File: src/rtl/fir_mac_scheduler_if.sv
// Stream and config bundle for the time-multiplexed FIR controller.
// The master is the sample source / coefficient writer / result sink. The slave is the filter.
interface fir_mac_scheduler_if #(
   parameter int unsigned AW = 2,
   parameter int unsigned DW = 8,
   parameter int unsigned CW = 8,
   parameter int unsigned OW = 18
);

   // Input sample stream
   logic          in_valid;
   logic          in_ready;
   logic [DW-1:0] in_data;

   // Output result stream
   logic          out_valid;
   logic          out_ready;
   logic [OW-1:0] out_data;

   // Coefficient write port
   logic          cfg_we;
   logic [AW-1:0] cfg_addr;
   logic [CW-1:0] cfg_data;
   logic          cfg_ready;

   modport master (
      output in_valid,
      output in_data,
      input  in_ready,
      input  out_valid,
      input  out_data,
      output out_ready,
      output cfg_we,
      output cfg_addr,
      output cfg_data,
      input  cfg_ready
   );

   modport slave (
      input  in_valid,
      input  in_data,
      output in_ready,
      output out_valid,
      output out_data,
      input  out_ready,
      input  cfg_we,
      input  cfg_addr,
      input  cfg_data,
      output cfg_ready
   );

endinterface

File: src/rtl/fir_mac_scheduler.sv
// Time-multiplexed FIR controller: one shared MAC swept over N taps per accepted sample.
// Owns the sample delay line and the coefficient file. Results leave on a valid/ready stream
// and are held until taken.
module fir_mac_scheduler #(
   parameter int unsigned N  = 4,
   parameter int unsigned AW = 2,
   parameter int unsigned DW = 8,
   parameter int unsigned CW = 8,
   parameter int unsigned OW = 18
) (
   input  logic                  clk,
   input  logic                  reset,
   fir_mac_scheduler_if.slave    bus,
   output logic                  busy
);

   localparam int unsigned PW = DW + CW;
   localparam logic [AW-1:0] LastTap = AW'(N - 1);
   localparam logic [AW:0]   NumTaps = (AW + 1)'(N);

   typedef enum logic [1:0] {
      StIdle,
      StMac,
      StOut
   } state_e;

   state_e        state_q;
   logic [DW-1:0] x_q     [N];
   logic [CW-1:0] coeff_q [N];
   logic [OW-1:0] acc_q;
   logic [AW-1:0] tap_q;
   logic          out_valid_q;
   logic [OW-1:0] out_data_q;

   logic [PW-1:0] prod;
   logic [OW-1:0] sum;
   logic          idle;
   logic          cfg_take;

   // Current tap product and running sum; the sum wraps modulo 2**OW.
   always_comb begin
      prod = PW'(x_q[tap_q]) * PW'(coeff_q[tap_q]);
      sum  = acc_q + OW'(prod);
   end

   // Handshake readiness depends only on registered state.
   always_comb begin
      idle     = (state_q == StIdle);
      // Out-of-range addresses are silently dropped.
      cfg_take = bus.cfg_we && idle && ({1'b0, bus.cfg_addr} < NumTaps);
   end

   // Sequencer, delay line and coefficient file.
   always_ff @(posedge clk) begin
      if (!reset) begin
         state_q     <= StIdle;
         acc_q       <= '0;
         tap_q       <= '0;
         out_valid_q <= 1'b0;
         out_data_q  <= '0;
         for (int unsigned k = 0; k < N; k++) begin
            x_q[k]     <= '0;
            coeff_q[k] <= CW'(k + 1);
         end
      end else begin
         // A write landing on the accept edge is seen by that sample's MAC sweep.
         if (cfg_take) begin
            coeff_q[bus.cfg_addr] <= bus.cfg_data;
         end

         unique case (state_q)
            StIdle: begin
               if (bus.in_valid) begin
                  for (int unsigned k = N - 1; k > 0; k--) begin
                     x_q[k] <= x_q[k-1];
                  end
                  x_q[0]  <= bus.in_data;
                  acc_q   <= '0;
                  tap_q   <= '0;
                  state_q <= StMac;
               end
            end
            StMac: begin
               acc_q <= sum;
               tap_q <= tap_q + AW'(1);
               if (tap_q == LastTap) begin
                  out_data_q  <= sum;
                  out_valid_q <= 1'b1;
                  tap_q       <= '0;
                  state_q     <= StOut;
               end
            end
            StOut: begin
               if (bus.out_ready) begin
                  out_valid_q <= 1'b0;
                  state_q     <= StIdle;
               end
            end
            default: begin
               state_q <= StIdle;
            end
         endcase
      end
   end

   assign bus.in_ready  = idle;
   assign bus.cfg_ready = idle;
   assign busy          = !idle;
   assign bus.out_valid = out_valid_q;
   assign bus.out_data  = out_data_q;

   // The result flag is only ever raised together with the OUT state.
   a_valid_matches_state: assert property (@(posedge clk) out_valid_q == (state_q == StOut));

endmodule

File: src/flat_wrapper.sv
// flat-port wrapper written by rule: the top's interface ports become plain ports
module fir_mac_scheduler_flat 
#(
   parameter int unsigned N  = 4,
   parameter int unsigned AW = 2,
   parameter int unsigned DW = 8,
   parameter int unsigned CW = 8,
   parameter int unsigned OW = 18
)
  (clk, reset, busy, bus_in_valid, bus_in_data, bus_in_ready, bus_out_valid, bus_out_data, bus_out_ready, bus_cfg_we, bus_cfg_addr, bus_cfg_data, bus_cfg_ready);
  fir_mac_scheduler_if #(.AW(AW), .DW(DW), .CW(CW), .OW(OW)) bus_i ();
  input  logic clk;
  input  logic reset;
  output logic busy;
  input wire logic [$bits(bus_i.in_valid)-1:0] bus_in_valid;
  input wire logic [$bits(bus_i.in_data)-1:0] bus_in_data;
  output wire logic [$bits(bus_i.in_ready)-1:0] bus_in_ready;
  output wire logic [$bits(bus_i.out_valid)-1:0] bus_out_valid;
  output wire logic [$bits(bus_i.out_data)-1:0] bus_out_data;
  input wire logic [$bits(bus_i.out_ready)-1:0] bus_out_ready;
  input wire logic [$bits(bus_i.cfg_we)-1:0] bus_cfg_we;
  input wire logic [$bits(bus_i.cfg_addr)-1:0] bus_cfg_addr;
  input wire logic [$bits(bus_i.cfg_data)-1:0] bus_cfg_data;
  output wire logic [$bits(bus_i.cfg_ready)-1:0] bus_cfg_ready;
  assign bus_i.in_valid = bus_in_valid;
  assign bus_i.in_data = bus_in_data;
  assign bus_in_ready = bus_i.in_ready;
  assign bus_out_valid = bus_i.out_valid;
  assign bus_out_data = bus_i.out_data;
  assign bus_i.out_ready = bus_out_ready;
  assign bus_i.cfg_we = bus_cfg_we;
  assign bus_i.cfg_addr = bus_cfg_addr;
  assign bus_i.cfg_data = bus_cfg_data;
  assign bus_cfg_ready = bus_i.cfg_ready;
  fir_mac_scheduler #(.N(N), .AW(AW), .DW(DW), .CW(CW), .OW(OW)) u_core (.clk(clk), .reset(reset), .bus(bus_i), .busy(busy));
endmodule
File: config.mk
export PLATFORM = ihp-sg13g2
export DESIGN_NAME = fir_mac_scheduler_flat
export DESIGN_NICKNAME = d
export VERILOG_FILES = /design/src/rtl/fir_mac_scheduler_if.sv /design/src/rtl/fir_mac_scheduler.sv /design/src/flat_wrapper.sv
export SDC_FILE = /design/constraint.sdc
export NUM_CORES = 1
export LEC_CHECK = 0
export ABC_AREA = 1
export BUFFER_PORTS_ARGS = -buffer_cell sg13g2_buf_4
export CAP_MARGIN = 20
export CORE_MARGIN = 17
export CORE_UTILIZATION = 57
export DETAILED_ROUTE_END_ITERATION = 16
export PLACE_DENSITY = 0.79
export SYNTH_ARGS = -nofsm -noshare
export SYNTH_HDL_FRONTEND = slang
export SYNTH_SLANG_ARGS = --single-unit
File: constraint.sdc
create_clock -name clk -period 2.8 [get_ports clk]
set_input_delay 0.42 -clock clk [delete_from_list [all_inputs] [get_ports clk]]
set_output_delay 0.42 -clock clk [all_outputs]
set_load 0.05 [all_outputs]
==> results.cfg, run 1 <==
[status]
outcome = complete, but fails checks
violations = fanout limit, setup timing

[synth]
syn-cell-area_um2 = 14900
yosysTopAreaCell = dfrbpq_1
synth_ff_type = dfrbpq_1
ys_ff_latch = 107
yosys.area.top_type_share_pct = 35.2
yosys_warnings = 1
synthTopCellsByCount = nand2_1, inv_1, dfrbpq_1, nand3_1
ys_seq_area_share_pct = 35.2
syn_inst = 1202
avgSynthCellArea_um2 = 12.4
synthTopCellsByArea = dfrbpq_1, nand2_1, xnor2_1
yosysMostFrequentCell = nand2_1
synth_cell_types = 31

[critical_path]
end_kind = register
worstSetupEndpoint = u_core.acc_q[16]$_SDFFE_PN0P_
critPathKind = reg -> reg
timing.rr.end = u_core.acc_q[16]$_SDFFE_PN0P_
cp.arrival_ns = 3.41
cp_data_required_time_ns = 2.97
cp-start-kind = register
crit_fanout = 7
reg2reg_depth = 29
cp_slowest_cell = dfrbpq_2
crit_top_cell = xnor2_1
max_stage_delay_ns = 0.21
rrSetupSlack_ns = -0.45

[detailed_routing]
vias = 9053
drc = 0
drtAntennaViolNets = 0
drtIter0Drc = 564
vias_per_cell = 5.30
wl_um = 32000
firstDrtPassIters = 5
routedWlPerCell_um = 18.7

[die]
die_x_um = 196
rows = 42
fp.dieArea_um2 = 38200
nWellTaps = 0
initial_core_util_pct = 58.3
ios = 45
fp.coreArea_um2 = 25500
die_h_um = 196

[global_routing]
grt_antenna_before_repair = 0
grt_overflow = 0
grt_start_max_net_pins = 17
grtUsageTotal_pct = 11.0
grt_pass1_wl_um = 51500
grt_pass1_vias = 8625

[cells_and_area]
area_growth_pct = 34.9
final_layout_size_suffix_gt1_share_pct = 17.3
fin_cells = 1708
fin_util_pct = 78.6
nets = 1728
fillerInstances = 1101
diodes = 0
design_area_um2 = 20100

[cts]
root_buffer = buf_8
htree_levels = 4
numCtsBuffers = 17
cts.path.max_buffers = 2
cts_tree = done
clock_latency_ns = 0.31
clkTransAtPathRegs_ns = 0.03
cts.sink_count = 107

[placement]
gp_congestion = 0.495
dpl_cell_area_um2 = 17900
io_buffers = 44
hpwl_um = 23700
place_ws_ns = -0.318
dp.cells = 1588

[sta]
tightest_slew_ns = 0.584
slew_viol_final = 0
rsz0062_at_grt = true
slew_headroom_pct = 76.7
hold_viol_final = 0
fin_worst_skew_ns = 0.0209
max_freq_mhz = 308
min_period_ns = 3.25
worst_slack_ns = -0.447
drv_fanout = 1
finalSetupViolations = 20
post-route-period-util_pct = 116

[min_path]
hp-class = in -> reg

[power]
ir_drop_v = 0.00665
netSwitchingFraction_pct = 20.9
p_leak_nw = 482
powerDensity_nw_per_um2 = 207
clockPowerShare_pct = 31.7
comb_power_share_pct = 16.9
p_seq_share_pct = 51.5
intPower_mw = 3.28
power_switching_uw = 868

[job]
maxCapViolations = 0
[worst min-delay path by stage]
stage,slack [ns],endpoint,depth (start not counted),from
6_report,0.28,u_core.x_q[0][3]$_SDFFCE_PN0P_,3,bus_in_data[3]
5_1_grt,0.25,u_core.x_q[0][4]$_SDFFCE_PN0P_,3,bus_in_data[4]
4_1_cts,0.25,u_core.x_q[0][3]$_SDFFCE_PN0P_,3,bus_in_data[3]
3_5_place_dp,0.28,u_core.coeff_q[0][1]$_SDFFCE_PN0P_,2,u_core.coeff_q[0][1]$_SDFFCE_PN0P_
3_3_place_gp,0.28,u_core.coeff_q[1][7]$_SDFFCE_PN0P_,2,u_core.coeff_q[1][7]$_SDFFCE_PN0P_
2_1_floorplan,0.27,u_core.coeff_q[3][7]$_DFFE_PP_,2,u_core.coeff_q[3][7]$_DFFE_PP_
[stage by stage]
| stage | power [mW] | TNS, ns | hold WS, ns |
|---|---|---|---|
| finish | 4.15 | -6.59 | 0.279 |
| global route | 4.29 | -11.86 | 0.254 |
| CTS | 4.11 | -2.78 | 0.245 |
| detailed placement | 2.72 | -3.25 | 0.282 |
| global placement | 2.70 | -1.14 | 0.278 |
| floorplan | 2.53 | 0 | 0.268 |
[power groups by stage]
| stage | clock network, mW | logic, mW | registers, mW |
|---|---|---|---|
| after floorplan | 0 | 0.386 | 2.15 |
| after global placement | 0 | 0.545 | 2.15 |
| after detailed placement | 0 | 0.564 | 2.15 |
| after CTS | 1.34 | 0.644 | 2.13 |
| after global routing | 1.39 | 0.766 | 2.14 |
| final | 1.31 | 0.699 | 2.13 |
[placed cells by master, fill, tap and decap left out]
master,count
buf_1,317
nand2_1,257
inv_1,144
tiehi,107
dfrbpq_1,106
nand2_2,104
nand3_1,91
o21ai_1,89
nor2_1,65
xnor2_1,61
a21oi_1,54
buf_4,50
nor2_2,41
nor2b_1,39
xor2_1,30
nand2b_1,23
buf_2,23
buf_8,21
a21oi_2,20
buf_16,17
and2_1,8
nor2b_2,7
inv_2,7
a21o_1,7
a22oi_1,6
nand3b_1,6
nand2b_2,2
nor3_1,2
inv_16,1
inv_4,1
or2_1,1
dfrbpq_2,1
[state kept, by name, indices dropped and copies added, names as in the netlist, named ones only]
| name | cells |
|---|---|
| u_core.acc_q | 18 |
| u_core.bus.out_data | 18 |
| u_core.bus.out_valid | 1 |
| u_core.coeff_q | 32 |
| u_core.state_q | 2 |
| u_core.tap_q | 2 |
| u_core.x_q | 32 |
[kinds of logic after synthesis]
| family | after synthesis | share of synthesized area, % |
|---|---|---|
| AND/OR/NAND/NOR | 646 | 35.6 |
| buffers and inverters | 181 | 9.19 |
| AO/OA/AOI/OAI | 176 | 11.1 |
| flip-flops | 107 | 35.2 |
| XOR/XNOR | 91 | 8.88 |
| other | 1 | 0.0488 |
[repair_timing]
item                       4_1_cts  5_1_grt
hold endpoints to repair         0        0
setup buffers                   73       38
resized for setup               80       55
pin swaps                       52       95
setup endpoints to repair       18       24
hold buffers                     0        0
[layer usage]
| metal | vias to the layer above | global-route usage (%) | wire, um |
|---|---|---|---|
| Metal1 | 4735 | - | - |
| Metal2 | 4013 | 29.2 | 17700 |
| Metal3 | 305 | 16.1 | 12600 |
| Metal4 | 0 | 0.359 | 1660 |
| Metal5 | - | 0 | 0 |
[worst max-delay path: cells and delay by family, from the launching register on]
| family | cells | cell delay, ns |
|---|---|---|
| xor+xnor | 8 | 1.32 |
| simple gates | 15 | 1.18 |
| buf+inv | 5 | 0.34 |
| flops | 1 | 0.21 |
| compound gates | 1 | 0.07 |
[cell type report]
class / count / area [um^2] / area share (%)
Inverter: 148 / 853 / 4.25
Clock buffer: 17 / 749 / 3.74
Multi-Input combinational cell: 913 / 8660 / 43.2
Sequential cell: 107 / 5240 / 26.1
Tie cell: 107 / 777 / 3.87
Timing Repair Buffer: 411 / 3750 / 18.7
Clock inverter: 5 / 27.2 / 0.136
No activity file was read; power rests on OpenSTA's default activity.
==> run 2: changes to the inputs <==
--- a/config.mk
+++ b/config.mk
@@ -8,7 +8,6 @@
 export ABC_AREA = 1
 export BUFFER_PORTS_ARGS = -buffer_cell sg13g2_buf_4
 export CAP_MARGIN = 20
-export CORE_MARGIN = 17
 export CORE_UTILIZATION = 57
 export DETAILED_ROUTE_END_ITERATION = 16
 export PLACE_DENSITY = 0.79
==> run 2 against run 1 <==
The flow still finishes with violations (fanout limit, setup timing); die area rose by 1.0%; total power down 0.60%; worst hold slack better by 0.0092 ns; final cell count shrank 0.70%; worst setup slack improved by 0.051 ns; clock skew fell by 0.011 ns; routed wire length is 1.1% lower; combinational power fell by 2%; via count down 2.3%; register-to-register slack better by 0.05 ns; sequential share of layout area rose by 0.20 points; clock power hardly changed; critical path type unchanged.
==> results.cfg, run 2 (same netlist as run 1, synthesis figures left out) <==
[sta]
whs_ns = 0.289
min_period_ns = 3.20
tightest_slew_ns = 0.471
rsz0062_at_grt = true
drv_fanout = 1
slew_viol_final = 0
fin_setup_tns_ns = -4.74
finalSetupViolations = 19
hold_viol_final = 0
post-route-period-util_pct = 114
max_freq_mhz = 313
fin_worst_skew_ns = 0.0103
slew_headroom_pct = 81.2
worst_slack_ns = -0.397

[die]
nWellTaps = 0
fp.coreArea_um2 = 25600
die_h_um = 197
rows = 42
die_x_um = 197
initial_core_util_pct = 58.1
fp.dieArea_um2 = 38600
ios = 45

[critical_path]
worst-path-buf-inv = 7
cp_top_family = simple AND/OR/NAND/NOR gates
critPathKind = reg -> reg
cp_data_required_time_ns = 2.98
cp.arrival_ns = 3.38
cp_slowest_cell = dfrbpq_2
cp-start-kind = register
max_stage_delay_ns = 0.21
crit_fanout = 8
end_kind = register

[min_path]
hp-class = reg -> reg

[detailed_routing]
drc = 0
wl_um = 31600
routedWlPerCell_um = 18.6
firstDrtPassIters = 5
vias = 8846
drtIter0Drc = 564
vias_per_cell = 5.22
drtAntennaViolNets = 0

[placement]
place_ws_ns = -0.323
dp.cells = 1590
gp_congestion = 0.508
hpwl_um = 23200
io_buffers = 44

[cells_and_area]
diodes = 0
fin_cells = 1696
area_growth_pct = 33.9
final_common_cell = buf_1
final_cell_mix = buf_1, nand2_1, inv_1
top_regs = u_core.coeff_q: 32 flops, u_core.x_q: 32 flops
nets = 1716
final_layout_size_suffix_gt1_share_pct = 16.6

[global_routing]
grt_pass1_wl_um = 50200
grt_start_max_net_pins = 17
grt_antenna_before_repair = 0
grtUsageTotal_pct = 10.8
grt_overflow = 0
grt_pass1_vias = 8422

[cts]
htree_levels = 4
root_buffer = buf_8
cts_tree = done
cts.path.max_buffers = 2
clock_latency_ns = 0.31
clkTransAtPathRegs_ns = 0.03
numCtsBuffers = 17
cts.sink_count = 107
hold_buffers = 0

[power]
p_leak_nw = 496
ir_drop_v = 0.0165
powerDensity_nw_per_um2 = 207

[status]
violations = fanout limit, setup timing
outcome = complete, but fails checks

[job]
maxCapViolations = 0
==> run 2: path summary, 6_finish.rpt <==
check / startpoint / end / slack, ns / cells past startpoint
max: register / u_core.acc_q[17]$_SDFFE_PN0P_ / -0.40 / 34
min: u_core.coeff_q[2][2]$_SDFFCE_PN0P_ / u_core.coeff_q[2][2]$_SDFFCE_PN0P_ / 0.29 / 2
max reg2reg: register / u_core.acc_q[17]$_SDFFE_PN0P_ / -0.40 / 34
min reg2reg: u_core.coeff_q[2][2]$_SDFFCE_PN0P_ / u_core.coeff_q[2][2]$_SDFFCE_PN0P_ / 0.29 / 2
==> run 2: worst register-to-register path: cells and delay by family (launching register included) <==
| family | cells | stage delay, ns |
|---|---|---|
| AOI/OAI and AO/OA | 4 | 0.37 |
| DFF | 1 | 0.21 |
| and+or+nand+nor | 23 | 1.89 |
| buffers and inverters | 7 | 0.62 |
==> run 2: report_power, final <==
group	switching (mW)	internal, mW
registers	0.0208	2.11
clock network	0.442	0.861
logic	0.390	0.295
total	0.853	3.27
==> run 2: timing repair <==
| item | 4_1_cts | 5_1_grt |
|---|---|---|
| pin swaps | 57 | 79 |
| setup buffers | 56 | 42 |
| cloned | 0 | 0 |
| resized for setup | 59 | 66 |
| hold endpoints to repair | 0 | 0 |
| endpoints found under the setup margin | 17 | 21 |
==> run 2: metal layers <==
metal   track usage [%]  up-vias  wire length, um  share of wire [%]
Metal2             28.3     3861            17400                 55
Metal4            0.619        2             1730                5.5
Metal1                -     4723                -                  -
Metal3             15.8      260            12500                 40
Metal5                0        -                6              0.019
==> run 2: area by class of cell <==
type	count	area, um^2
fill	1105	5690
inverter	148	855
timing repair buffer	399	3670
sequential	107	5250
clock inverter	5	27.2
clock buffer	17	749
multi-input combinational	913	8590
tie	107	777
==> run 2: metrics by stage <==
stage               area [um^2]  total power [mW]  utilization (%)
finish                    19900              4.12             77.8
detailed placement        17900              2.71             69.8
global placement          17900              2.69             69.8
CTS                       19400              4.07             75.6
global route              19900              4.26             77.8
floorplan                 15600              2.53                -
